File: src/rtl/pov_column_sequencer.sv
// POV column sequencer: measures the rotation period from the index sensor,
// splits each revolution into NCOLS equal slots and streams one 16-bit image
// column per slot to the LED output stage with a one-cycle load strobe.
// Optional feature macro: POV_REVERSE_DIR_EN (adds the dir input; dir=1 issues
// columns in descending order).
module pov_column_sequencer #(
    parameter int unsigned NCOLS    = 64,
    parameter int unsigned CW       = 6,
    parameter int unsigned PW       = 24,
    parameter int unsigned MIN_SLOT = 4
) (
    input  logic          clk,
    input  logic          rst,
    input  logic          index,
    input  logic [3:0]    t_cfg,
`ifdef POV_REVERSE_DIR_EN
    input  logic          dir,
`endif
    input  logic          wr_en,
    input  logic [CW-1:0] wr_addr,
    input  logic [15:0]   wr_data,
    output logic [15:0]   leds,
    output logic          load_leds,
    output logic [3:0]    T,
    output logic [CW-1:0] col_idx,
    output logic          period_valid
);

    // Slot length is at most (2^PW) >> CW, so PW+1-CW bits always suffice.
    localparam int unsigned SW = PW + 1 - CW;

    localparam logic [1:0] StIdle    = 2'd0;
    localparam logic [1:0] StMeasure = 2'd1;
    localparam logic [1:0] StRun     = 2'd2;

    localparam logic [CW-1:0] LastCol = CW'(NCOLS - 1);

    logic          idx_s1, idx_s2, idx_d;
    logic          ev;
    logic [PW-1:0] per_cnt;
    logic          sat;
    logic [SW-1:0] len_new;
    logic          qual;
    logic [1:0]    state;
    logic [SW-1:0] slot_len, slot_cnt;
    logic          slot_end;
    logic [CW-1:0] col_k;
    logic          start, adv, to_idle, issue;
    logic [CW-1:0] issue_k, issue_addr;
    logic          dir_sel;
    logic [15:0]   mem [NCOLS];

`ifdef POV_REVERSE_DIR_EN
    logic dir_q;
`endif

    assign ev       = idx_s2 & ~idx_d;
    assign sat      = (per_cnt == {PW{1'b1}});
    // Cycles since the previous event is per_cnt+1; slot length is that over NCOLS.
    assign len_new  = SW'(({1'b0, per_cnt} + {{PW{1'b0}}, 1'b1}) >> CW);
    assign qual     = (len_new >= SW'(MIN_SLOT));
    assign slot_end = (slot_cnt == slot_len - SW'(1));

    assign start   = ev && qual && (state == StMeasure || state == StRun);
    assign adv     = (state == StRun) && !ev && !sat && (col_k != LastCol) && slot_end;
    assign to_idle = (state != StIdle) && !ev && sat;
    assign issue   = start || adv;
    assign issue_k = start ? '0 : col_k + CW'(1);

`ifdef POV_REVERSE_DIR_EN
    assign dir_sel = start ? dir : dir_q;
`else
    assign dir_sel = 1'b0;
`endif
    // NCOLS is a power of two, so NCOLS-1-k is the bitwise inverse of k.
    assign issue_addr = dir_sel ? ~issue_k : issue_k;

    assign period_valid = (state == StRun);

    // Index synchronizer, edge-detect delay flop and saturating period counter.
    always_ff @(posedge clk) begin
        if (rst) begin
            idx_s1  <= 1'b0;
            idx_s2  <= 1'b0;
            idx_d   <= 1'b0;
            per_cnt <= '0;
        end else begin
            idx_s1 <= index;
            idx_s2 <= idx_s1;
            idx_d  <= idx_s2;
            if (ev) begin
                per_cnt <= '0;
            end else if (!sat) begin
                per_cnt <= per_cnt + PW'(1);
            end
        end
    end

    // State machine, revolution parameters and slot/column counters.
    always_ff @(posedge clk) begin
        if (rst) begin
            state    <= StIdle;
            slot_len <= '0;
            slot_cnt <= '0;
            col_k    <= '0;
            T        <= 4'd0;
`ifdef POV_REVERSE_DIR_EN
            dir_q    <= 1'b0;
`endif
        end else if (start) begin
            state    <= StRun;
            slot_len <= len_new;
            T        <= t_cfg;
            slot_cnt <= '0;
            col_k    <= '0;
`ifdef POV_REVERSE_DIR_EN
            dir_q    <= dir;
`endif
        end else if (to_idle) begin
            state <= StIdle;
        end else begin
            case (state)
                StIdle: begin
                    if (ev) state <= StMeasure;
                end
                StMeasure: begin
                end
                StRun: begin
                    if (ev) begin
                        // Non-qualifying index while running: stop emitting.
                        state <= StMeasure;
                    end else if (col_k != LastCol) begin
                        if (slot_end) begin
                            slot_cnt <= '0;
                            col_k    <= col_k + CW'(1);
                        end else begin
                            slot_cnt <= slot_cnt + SW'(1);
                        end
                    end
                end
                default: state <= StIdle;
            endcase
        end
    end

    // Registered column read: strobe, pattern and column number appear together.
    always_ff @(posedge clk) begin
        if (rst) begin
            leds      <= 16'h0000;
            load_leds <= 1'b0;
            col_idx   <= '0;
        end else begin
            load_leds <= issue;
            if (issue) begin
                leds    <= mem[issue_addr];
                col_idx <= issue_addr;
            end else if (to_idle) begin
                col_idx <= '0;
            end
        end
    end

    // Image RAM write port; not touched by reset, read returns old data on collision.
    always_ff @(posedge clk) begin
        if (wr_en) begin
            mem[wr_addr] <= wr_data;
        end
    end

endmodule

File: config.mk
export PLATFORM = ihp-sg13g2
export DESIGN_NAME = pov_column_sequencer
export DESIGN_NICKNAME = d
export VERILOG_FILES = /design/src/rtl/pov_column_sequencer.sv
export SDC_FILE = /design/constraint.sdc
export NUM_CORES = 1
export LEC_CHECK = 0
export BUFFER_PORTS_ARGS = -buffer_cell sg13g2_buf_2
export CORE_AREA = 22 22 498 501
export CTS_CLUSTER_DIAMETER = 120
export DETAILED_ROUTE_END_ITERATION = 6
export DIE_AREA = 0 0 520 523
export MAX_ROUTING_LAYER = Metal4
export PLACE_DENSITY = 0.64
export SYNTH_ARGS = -nofsm -noshare
export SYNTH_HDL_FRONTEND = slang
export SYNTH_SLANG_ARGS = --single-unit
File: constraint.sdc
create_clock -name clk -period 2.7 [get_ports clk]
set_input_delay 0.135 -clock clk [delete_from_list [all_inputs] [get_ports clk]]
set_output_delay 0.135 -clock clk [all_outputs]
set_load 0.01 [all_outputs]
# After elaboration in Yosys (flattened, before gate mapping)
# Memory sizes are Yosys's and may differ from the RTL's. A register that Yosys moved wholly into a read port is not among the register bits.
# Cells that the tools add are included.
[word_totals] mem_bits_rw=1024 output_inout_bits=28 n_memories=1 register_bits=84 elab_cells=65
[memory_table] memory="mem" depth=64 width=16 read_ports=1 rd_clocked_by_memory_dff=1 write_ports=1 line="51" text="logic [15:0] mem [NCOLS];"
[op_classes] magnitude_cmp=1 eq_ne=8 addsub=5 n_reduce_logical=23 bitwise_logic=5 mux=10
[op_table] op="$add 24x1->25 const B" n=1
[op_table] op="$add 24x1->24 const B" n=1
[op_table] op="$eq 24x24->1 const B" n=1
[op_table] op="$add 19x1->19 const B" n=1
[op_table] op="$eq 19x19->1" n=1
[op_table] op="$ge 19x3->1 const B" n=1
[op_table] op="$mux 19" n=1
[op_table] op="$sub 19x1->19 const B" n=1
[op_table] op="$mux 6" n=3
[op_table] op="$logic_and 1x1->1" n=8
[op_table] op="$add 6x1->6 const B" n=1
[op_table] op="$mux 2" n=3
[op_table] op="$ne 6x6->1 const B" n=1
[op_table] op="$reduce_or 2->1" n=3
[op_table] op="$reduce_and 5->1" n=1
[op_table] op="$ne 4x1->1 const B" n=1
[op_table] op="$not 1->1" n=4
[op_table] op="$pmux 2 s2" n=1
[op_table] op="$reduce_and 2->1" n=2
[op_table] op="$reduce_and 4->1" n=1
[op_table] op="$reduce_bool 2->1" n=2
[op_table] op="$ne 3x3->1 const B" n=1
[op_table] op="$reduce_or 3->1" n=1
[op_table] op="$eq 2x1->1 const B" n=1
[op_table] op="other kinds (7)" n=10

# Longest topological paths before layout
# Gate-level depths: netlist (run 1).
[logic_depth] depth_word=9 depth_mapped=16 ltp_nobuf=10

# Least setup slack after synthesis (run 1)
# Ideal clock, no wire load.
[synth_path] path_type="register to register" startpoint="register slot_len[1]" endpoint="register leds[12] (read register of mem)" t_required_ns=2.581 stages_incl_launch_ff=16 setup_ns=0.119 arrival_ns=1.792 n_path_buf=6 period_less_slack_ns=1.911 path_slack_ns=0.789 cell_sequence="dfrbpq_1 buf_8 or4_1 buf_4 nor3_2 and2_1 buf_8 mux2_1 mux2_2 and4_1 buf_8 o21ai_1 buf_4 buf_8 o21ai_1 a21o_1"
[synth_between] elab_chain_cells=4
[synth_lines] item="start, declared" line="45" text="logic [SW-1:0] slot_len, slot_cnt;"
[synth_lines] item="start signal, assigned" line="112" text="slot_len <= len_new;"
[synth_lines] item="$sub 19x1->19" line="62" text="assign slot_end = (slot_cnt == slot_len - SW'(1));"
[synth_lines] item="$eq 19x19->1" line="62"
[synth_lines] item="$logic_and 1x1->1" line="65" text="assign adv = (state == StRun) && !ev && !sat && (col_k != LastCol) && slot_end;"
[synth_lines] item="$logic_or 1x1->1" line="67" text="assign issue = start || adv;"
[synth_lines] item="end, declared" line="22" text="output logic [15:0] leds,"
# No other way between the ends.
# A chain may end at the register's enable or synchronous reset.

# Worst setup path after layout (run 1)
[layout_path] startpoint="register per_cnt[12]" endpoint="register leds[12] (read register of mem)"
[layout_between] elab_chain_cells=6 word_cells_on_any_way=11 cone_classes="1 x add/sub; 1 x order compare; 1 x eq/ne; 1 x mux; 7 x reduce/logical"
[layout_lines] item="start, declared" line="40" text="logic [PW-1:0] per_cnt;"
[layout_lines] item="start signal, assigned" line="94" text="per_cnt <= per_cnt + PW'(1);"
[layout_lines] item="parallel branches: the longest is 6 deep, another holds $add 24x1->25"
# Parallel ways; which one is timed is not known.

==> impl_metrics.ini, run 1 <==
[floorplan]
initial_utilization = 0.448
die_y_um = 523
die-area_um2 = 272000
tapCellCount = 0
std_cell_rows = 126
die_width_um = 520
ios = 58
core_area_um2 = 227000

[placed_design]
gp_congestion = 0.742
dpl-instance-area_um2 = 111000
dp_hpwl_um = 208000
dp_slack_ns = -0.0678
io_buffers = 57

[yosys]
synth_top_cell_by_area = dfrbpq_1
ys_seq_area_frac = 0.543
yosysUniqueCellTypes = 37
yosys-top-cells-count = mux2_1, dfrbpq_1, buf_1
ys_seq_elements = 1124
synth_comb_area_leader = multiplexers
synth_compound_area_frac = 0.0763
netlist_instances = 4876
synth_xor_area_frac = 0.00973
yosysMostFrequentCell = mux2_1
synth_area_leaders = dfrbpq_1, mux2_1, o21ai_1
yosys_warnings = 1
synth_simple_gate_area_frac = 0.0907
syn_area_per_cell_um2 = 20.8
synthMuxAreaShare = 0.222
synth_largest_type_area_fraction = 0.543
syn_area_um2 = 101000
synth-main-ff-cell = dfrbpq_1

[detailed_routing]
route.detailed.drc = 0
drtIter0Drc = 3312
dr_wl_metal4_um = 14800
drt_first_pass_iters = 5
wirelength_um = 267000
viasPerCell = 6.49
drtAntennaViolNets = 0
routedWlPerCell_um = 41.1
wl_metal2_um = 122000
dr_wl_metal3_um = 130000
num_vias = 42100

[sta]
tightest_slew_ns = 0.722
max_freq_mhz = 383
holdWs_ns = 0.126
finalSetupViolCount = 0
min_period_ns = 2.61
clock-skew-final_ns = 0.0150
fin_crit_sh = 0.967
grt_setup_unrepaired = false
drv_fanout = 1
maxSlewViolCount = 0
slew_headroom = 0.712
hold_viol_final = 0
timing.final.ws_setup_ns = 0.0886

[outcome]
violations = max-fanout violations
status = complete, but fails checks

[power]
power_w = 0.0451
power_density_nw_per_um2 = 373
leakagePower_nw = 7420
ir_drop_uv = 11000

[setup_path]
critPathMaxFanout = 7
endpoint_kind = register
crit_required_ns = 3.00
start_kind = register
critPathKind = register to register
crit_arrival_ns = 2.91

[clocking]
cts_made_buffers = 190
clock_latency_ns = 0.42
htree_levels = 5
cts_tree = built
cts_root_buf = buf_16
cts.sinks = 1124
clk_pin_slew_ns = 0.02
ctsLongestPathBuffers = 4

[flow_run]
drv_cap = 0

[hold_path]
hp-class = primary input to register

[cells_and_area]
post-route-util = 0.533
fin_area_um2 = 121000
synthToLayoutAreaGrowth_pct = 19.0
fin_nets = 6494
drive_gt1_frac = 0.0707

[global_routing]
grt_max_degree = 17
grt_pass1_wl_um = 375000
grt-ovfl-total = 0
grt_pass1_vias = 43100
grt_usage = 0.171
antenna_found_initial = 3
state kept, by name, indices dropped and copies added, names as in the netlist, 2 cells and up:
signal	flops
T	4
slot_len	19
mem	1024
col_idx	6
per_cnt	24
slot_cnt	19
col_k	6
state	2
leds	16
final timing paths:
kind / startpoint / endpoint / slack, ns / cells past startpoint
worst min-delay path: wr_data[8] / mem[6][8]$_DFFE_PP_ / 0.13 / 2
worst max register to register: per_cnt[12]$_SDFFE_PP0N_ / leds[12]$_SDFFE_PP0P_ / 0.09 / 14
worst min register to register: T[1]$_SDFFE_PP0P_ / T[1]$_SDFFE_PP0P_ / 0.30 / 2
worst max-delay path: per_cnt[12]$_SDFFE_PP0N_ / leds[12]$_SDFFE_PP0P_ / 0.09 / 14
cell type report:
cell class              count  area, µm²
clock inverters             1       10.9
multi-input cells        3068      40500
inverters                 100        550
diodes                      1       5.44
fillers                 11900     106000
tie cells                1124       8160
repair buffers            856       7210
flip-flops and latches   1124      55100
clock buffers             203       9210
critical path, cell delays in order, from the launching register on:
cell and delay, ns:
dfrbpq_1 0.22, nor4_2 0.19, nand4_1 0.16, buf_4 0.12
o21ai_1 0.16, buf_8 0.14, nand2_2 0.06, buf_2 0.19
mux2_1 0.24, a221oi_1 0.18, buf_1 0.11, or3_1 0.15
a22oi_1 0.30, buf_8 0.17, a21o_1 0.11
logic make-up after synthesis:
kind of cell           Yosys count
XOR/XNOR                        68
buffers and inverters          683
other                            1
AND/OR/NAND/NOR               1038
flip-flops                    1124
AO/OA/AOI/OAI                  761
multiplexers                  1201
through the flow:
step	setup TNS [ns]	std cells
after CTS	0	6473
after global placement	-0.0539	6248
after floorplan	0	5999
after detailed placement	-0.0806	6248
final	0	6477
after global routing	0	6476
per-layer routing:
| metal | up-vias | share of wire | GRT usage |
|---|---|---|---|
| Metal5 | - | 0 | - |
| Metal4 | 0 | 0.056 | 0.00500 |
| Metal3 | 1695 | 0.49 | 0.217 |
| Metal2 | 20200 | 0.46 | 0.278 |
| Metal1 | 20200 | - | - |
layout by cell type (no fill, tap or decap), types with 12 or more instances in the layout:
master / n
inv_1: 99
nand2_1: 252
buf_8: 20
buf_1: 609
buf_2: 186
a21oi_1: 216
nand4_1: 46
or3_1: 17
mux2_1: 1165
and3_1: 28
or2_1: 12
and4_1: 18
xnor2_1: 42
a21o_1: 34
mux4_1: 35
nand2b_1: 66
a22oi_1: 62
a221oi_1: 110
xor2_1: 26
nand3b_1: 27
nor4_1: 28
and2_1: 30
buf_4: 21
tiehi: 1124
dlygate4sd3_1: 20
nor2b_1: 28
nand3_1: 141
nor2_1: 240
buf_16: 203
nor3_1: 73
o21ai_1: 337
dfrbpq_1: 1122
where the power goes:
part | internal, W | switching (W) | total [W]
sequential | 0.0252 | 0.000743 | 0.0260
clock | 0.0109 | 0.00540 | 0.0163
combinational | 0.00142 | 0.00132 | 0.00274
timing repair:
action	CTS	global route
resized for setup	1	15
pin swaps	2	9
hold endpoints to repair	53	0
cloned	0	0
hold buffers	20	0
setup buffers	1	3
endpoints found under the setup margin	3	14
(Power assumes the default switching activity.)
==> run 2, diff against run 1 <==
- CORE_AREA: 22 22 498 501 -> 22 22 527 530
- DIE_AREA: 0 0 520 523 -> 0 0 549 552
- HOLD_SLACK_MARGIN: not set -> 0.1
- PLACE_DENSITY: 0.64 -> 0.58
==> run 2 against run 1 <==
Effect of this change:
- the run still ends with max-fanout violations unresolved
- critical endpoint is now leds[15]$_SDFFE_PP0P_
- sequential power about the same
- sequential share of layout area decreased by 0.14 points
- non-clock buffer count decreased by 9
- clock-buffer cell count increased by 4
- routed wire length increased by 1.1%
- power increased by 0.49%
- critical path depth unchanged
- clock power about the same
- design area increased by 0.31%
- clock skew increased by 0.0012 ns
==> impl_metrics.ini, run 2 (synthesis results as in run 1) <==
[clocking]
cts_tree = built
clock_latency_ns = 0.44
ctsLongestPathBuffers = 4
cts_made_buffers = 191
cts_root_buf = buf_16
cts.sinks = 1124
clk_pin_slew_ns = 0.03
htree_levels = 5

[sta]
fin_crit_sh = 0.963
drv_fanout = 1
max_freq_mhz = 385
finalSetupViolCount = 0
min_period_ns = 2.60
clock-skew-final_ns = 0.0162
maxSlewViolCount = 0
tightest_slew_ns = 0.686
slew_headroom = 0.726
hold_viol_final = 0

[hold_path]
min_path_cells = 2
hp-class = primary input to register

[setup_path]
crit_path_top_delay_cell = a22oi_1
critPathKind = register to register
critPathMaxFanout = 8
endpoint_kind = register
r2r_cells = 14
crit_required_ns = 3.01
start_kind = register
crit_arrival_ns = 2.91
cp_cell_sequence = nor4_2, nand4_1, buf_2, o21ai_1, buf_2, buf_2, nand2_1, buf_4, buf_1, nand2_1, a221oi_1, a22oi_1, o21ai_1, o21ai_1
critPathMaxStageDelay_ns = 0.27

[floorplan]
die_y_um = 552
tapCellCount = 0
std_cell_rows = 134
core_area_um2 = 256000
ios = 58
die-area_um2 = 303000
initial_utilization = 0.397
die_width_um = 549

[power]
ir_drop_uv = 10500
leakagePower_nw = 9180
power.share.sequential = 0.573
pwr-share-comb = 0.059
power_w = 0.0453
clock_power_share = 0.368
netSwitchingFraction = 0.165
p_int_w = 0.0378
power_density_nw_per_um2 = 374
power.switching_w = 0.00746

[detailed_routing]
drtIter0Drc = 2753
drt_first_pass_iters = 5
viasPerCell = 6.36
num_vias = 41200
routedWlPerCell_um = 41.6
route.detailed.drc = 0
drtAntennaViolNets = 0
wirelength_um = 270000

[global_routing]
grt-ovfl-total = 0
antenna_found_initial = 4
grt_max_degree = 17
grt_pass1_wl_um = 377000
grt_pass1_vias = 43100
grt_usage = 0.156

[cells_and_area]
post-route-util = 0.474
top_register = mem
fin_cells = 6473
fin_area_um2 = 121000
fin_nets = 6486
final_common_cell = mux2_1
largest_reg_flops = 1024
synthToLayoutAreaGrowth_pct = 19.3
drive_gt1_frac = 0.0765
final_cell_mix = mux2_1, dfrbpq_1, tiehi, buf_1, o21ai_1
top_regs = mem (1024), per_cnt (24)
fill_cells = 14300

[placed_design]
numPlacedInstances = 6230
gp_congestion = 0.682
dp_hpwl_um = 211000
io_buffers = 57
dpl-instance-area_um2 = 111000

[flow_run]
drv_cap = 0

[outcome]
violations = max-fanout violations
status = complete, but fails checks
## run 2: cell types whose count changed in the layout (fill, tap and decap cells not counted), sizes merged
cell,previous run,this run
antennanp,1,2
buf,1039,1028
dlygate4sd3,20,26
## run 2: power groups by stage
stage / clock (W) / sequential (W) / combinational [W]
2_1_floorplan: 0 / 0.0258 / 0.00195
3_3_place_gp: 0 / 0.0261 / 0.00258
3_5_place_dp: 0 / 0.0261 / 0.00260
4_1_cts: 0.0167 / 0.0259 / 0.00266
5_1_grt: 0.0173 / 0.0261 / 0.00295
6_report: 0.0166 / 0.0259 / 0.00269
## run 2: worst paths after layout
| kind | from | to | slack, ns |
|---|---|---|---|
| min | wr_data[12] | mem[22][12]$_DFFE_PP_ | 0.14 |
| max | per_cnt[11]$_SDFFE_PP0N_ | leds[15]$_SDFFE_PP0P_ | 0.1 |
| max reg2reg | per_cnt[11]$_SDFFE_PP0N_ | leds[15]$_SDFFE_PP0P_ | 0.1 |
| min reg2reg | idx_s1$_SDFF_PP0_ | idx_s2$_SDFF_PP0_ | 0.29 |
## run 2: metrics by stage
| stage | setup TNS (ns) | hold slack (ns) | setup slack [ns] |
|---|---|---|---|
| 6_report | 0 | 0.143 | 0.100 |
| 3_3_place_gp | -0.282 | 0.286 | -0.132 |
| 4_1_cts | 0 | 0.129 | 0.00985 |
| 5_1_grt | -0.0328 | 0.156 | -0.0244 |
| 3_5_place_dp | -0.237 | 0.293 | -0.119 |
| 2_1_floorplan | 0 | 0.225 | 0.789 |
## run 2: what timing repair did
action                                  4_1_cts  5_1_grt
setup buffers                                 2        5
endpoints found under the setup margin        4       15
pin swaps                                     3        8
endpoints found under the hold margin       168        0
hold buffers                                 26        0
gates resized for setup                       0       18
gates cloned                                  0        0
## run 2: metal layers
metal	vias to the layer above	wire, µm	track usage	part of all wire
Metal2	19700	126000	0.253	0.47
Metal5	-	0	-	0
Metal4	0	14400	0.00752	0.053
Metal3	1297	129000	0.196	0.48
Metal1	20200	-	-	-
## run 2: final cells by class
| cell class | count | area, µm² | share of cell area |
|---|---|---|---|
| tie cells | 1124 | 8160 | 0.0674 |
| flip-flops and latches | 1124 | 55100 | 0.455 |
| clock inverters | 1 | 5.44 | 0.0000450 |
| clock buffers | 207 | 9390 | 0.0776 |
| multi-input cells | 3068 | 40500 | 0.334 |
| repair buffers | 847 | 7410 | 0.0612 |
| inverters | 100 | 550 | 0.00454 |
| diodes | 2 | 10.9 | 0.0000899 |
## run 2: worst max-delay path: cells and delay by family (launching register included)
kind	cells	cell delay, ns
AND/OR/NAND/NOR	4	0.79
buffers and inverters	5	0.83
AO/OA/AOI/OAI	5	0.63
flip-flops	1	0.22
==> run 3, diff against run 2 <==
- PLACE_DENSITY: 0.58 -> 0.59
==> run 3 against run 2 <==
Effect of this change:
- the run still ends with max-fanout violations unresolved
- via count grew 0.64%
- clock-buffer cell count shrank 3
- first-iteration DRC count grew 1.8%
- sequential power is essentially flat
- highest routed layer unchanged
- power shrank 0.46%
- critical path depth is the same
- global-route usage is essentially flat
- routed wire length grew 0.15%
- critical endpoint is now leds[6]$_SDFFE_PP0P_
- combinational power is essentially flat
==> impl_metrics.ini, run 3 (synthesis results as in run 1) <==
[global_routing]
grt_use_metal4 = 0.00456
grt_pass1_vias = 42800
grt_pass1_wl_um = 377000
antenna_found_initial = 3
grt_busiest_layer = Metal2
use_metal2 = 0.256
grt_usage = 0.155
grt_max_degree = 17
grt_use_metal3 = 0.195
grt-ovfl-total = 0

[floorplan]
initial_utilization = 0.397
std_cell_rows = 134
ios = 58
die_y_um = 552
tapCellCount = 0
die-area_um2 = 303000
core_area_um2 = 256000
die_width_um = 549

[detailed_routing]
wirelength_um = 270000
drtIter0Drc = 2802
viasPerCell = 6.40
routedWlPerCell_um = 41.7
route.detailed.drc = 0
drtAntennaViolNets = 0
num_vias = 41400
drt_first_pass_iters = 5

[cells_and_area]
synthToLayoutAreaGrowth_pct = 19.3
fin_cells = 6477
fin_nets = 6493
fin_area_um2 = 121000
top_register = mem
top_regs = mem (1024), per_cnt (24)
final_cell_mix = mux2_1, dfrbpq_1, tiehi, buf_1, o21ai_1
post-route-util = 0.474
drive_gt1_frac = 0.0763
largest_reg_flops = 1024
final_common_cell = mux2_1

[clocking]
cts_root_buf = buf_16
cts.sinks = 1124
cts_tree = built
ctsLongestPathBuffers = 4
clk_pin_slew_ns = 0.03
htree_levels = 5
cts_made_buffers = 190
clock_latency_ns = 0.44

[sta]
min_period_ns = 2.67
max_freq_mhz = 375
drv_fanout = 2
slew_headroom = 0.665
fin_crit_sh = 0.989
finalSetupViolCount = 0
clock-skew-final_ns = 0.0195
holdWs_ns = 0.243
tightest_slew_ns = 0.841
maxSlewViolCount = 0
hold_viol_final = 0
grt_setup_unrepaired = true

[power]
leakagePower_nw = 9170
power_density_nw_per_um2 = 373
power.share.sequential = 0.576
pwr-share-comb = 0.060
ir_drop_uv = 9590
netSwitchingFraction = 0.165
power.switching_w = 0.00743
p_int_w = 0.0376
power_w = 0.0451
clock_power_share = 0.365

[setup_path]
critPathKind = register to register
endpoint_kind = register
critPathMaxFanout = 8
crit_arrival_ns = 2.97
crit_required_ns = 3.00
start_kind = register

[placed_design]
dpl-instance-area_um2 = 111000
gp_congestion = 0.687
io_buffers = 57
dp_hpwl_um = 211000
numPlacedInstances = 6239

[hold_path]
hp-class = primary input to register

[outcome]
status = complete, but fails checks
violations = max-fanout violations

[flow_run]
drv_cap = 0
[run 3: cell types whose count changed in the layout (fill, tap and decap cells not counted), sizes merged]
cell,delta
antennanp,-1
buf,+7
dlygate4sd3,-2
[run 3: critical path: stages (launching register included)]
cell,delay [ns]
dfrbpq_1,0.20
nor4_2,0.20
nand4_1,0.16
buf_2,0.13
o21ai_1,0.13
buf_2,0.14
buf_4,0.15
buf_2,0.17
buf_1,0.23
nand3_1,0.12
nand3_1,0.06
nand3_1,0.09
a221oi_1,0.47
nor4_1,0.17
o21ai_1,0.11
[run 3: final cells by class]
cell class,count,area [µm²]
fill,14300,135000
tie,1124,8160
timing repair buffer,855,7520
sequential,1124,55100
clock inverter,1,5.44
inverter,100,550
antenna,1,5.44
multi-input combinational,3068,40500
clock buffer,204,9230
[run 3: power groups by stage]
stage | registers [W] | logic [W] | clock network (W)
CTS | 0.0259 | 0.00265 | 0.0165
finish | 0.0260 | 0.00269 | 0.0164
floorplan | 0.0258 | 0.00195 | 0
global placement | 0.0261 | 0.00257 | 0
global route | 0.0261 | 0.00294 | 0.0171
detailed placement | 0.0261 | 0.00260 | 0
[run 3: worst paths after layout]
path,startpoint,end,slack [ns],cells after the start
max,per_cnt[19]$_SDFFE_PP0N_,leds[6]$_SDFFE_PP0P_,0.03,14
min,wr_en,mem[13][15]$_DFFE_PP_,0.24,3
max reg2reg,per_cnt[19]$_SDFFE_PP0N_,leds[6]$_SDFFE_PP0P_,0.03,14
min reg2reg,T[1]$_SDFFE_PP0P_,T[1]$_SDFFE_PP0P_,0.30,2
[run 3: stage by stage]
step           worst slack [ns]  setup TNS [ns]
5_1_grt                  -0.106          -0.194
3_3_place_gp             -0.101          -0.249
3_5_place_dp             -0.151          -0.286
4_1_cts                  0.0200               0
2_1_floorplan             0.789               0
6_report                 0.0304               0
[run 3: timing repair]
action	CTS	global route
setup buffers	4	4
setup endpoints to repair	3	15
pin swaps	1	5
hold endpoints to repair	157	0
hold buffers	24	0
resized for setup	1	11
[run 3: routing by layer]
metal / vias up / part of all wire / routed length (µm)
Metal5: - / 0 / 0
Metal4: 0 / 0.050 / 13400
Metal2: 19800 / 0.47 / 127000
Metal3: 1493 / 0.48 / 129000
Metal1: 20200 / - / -
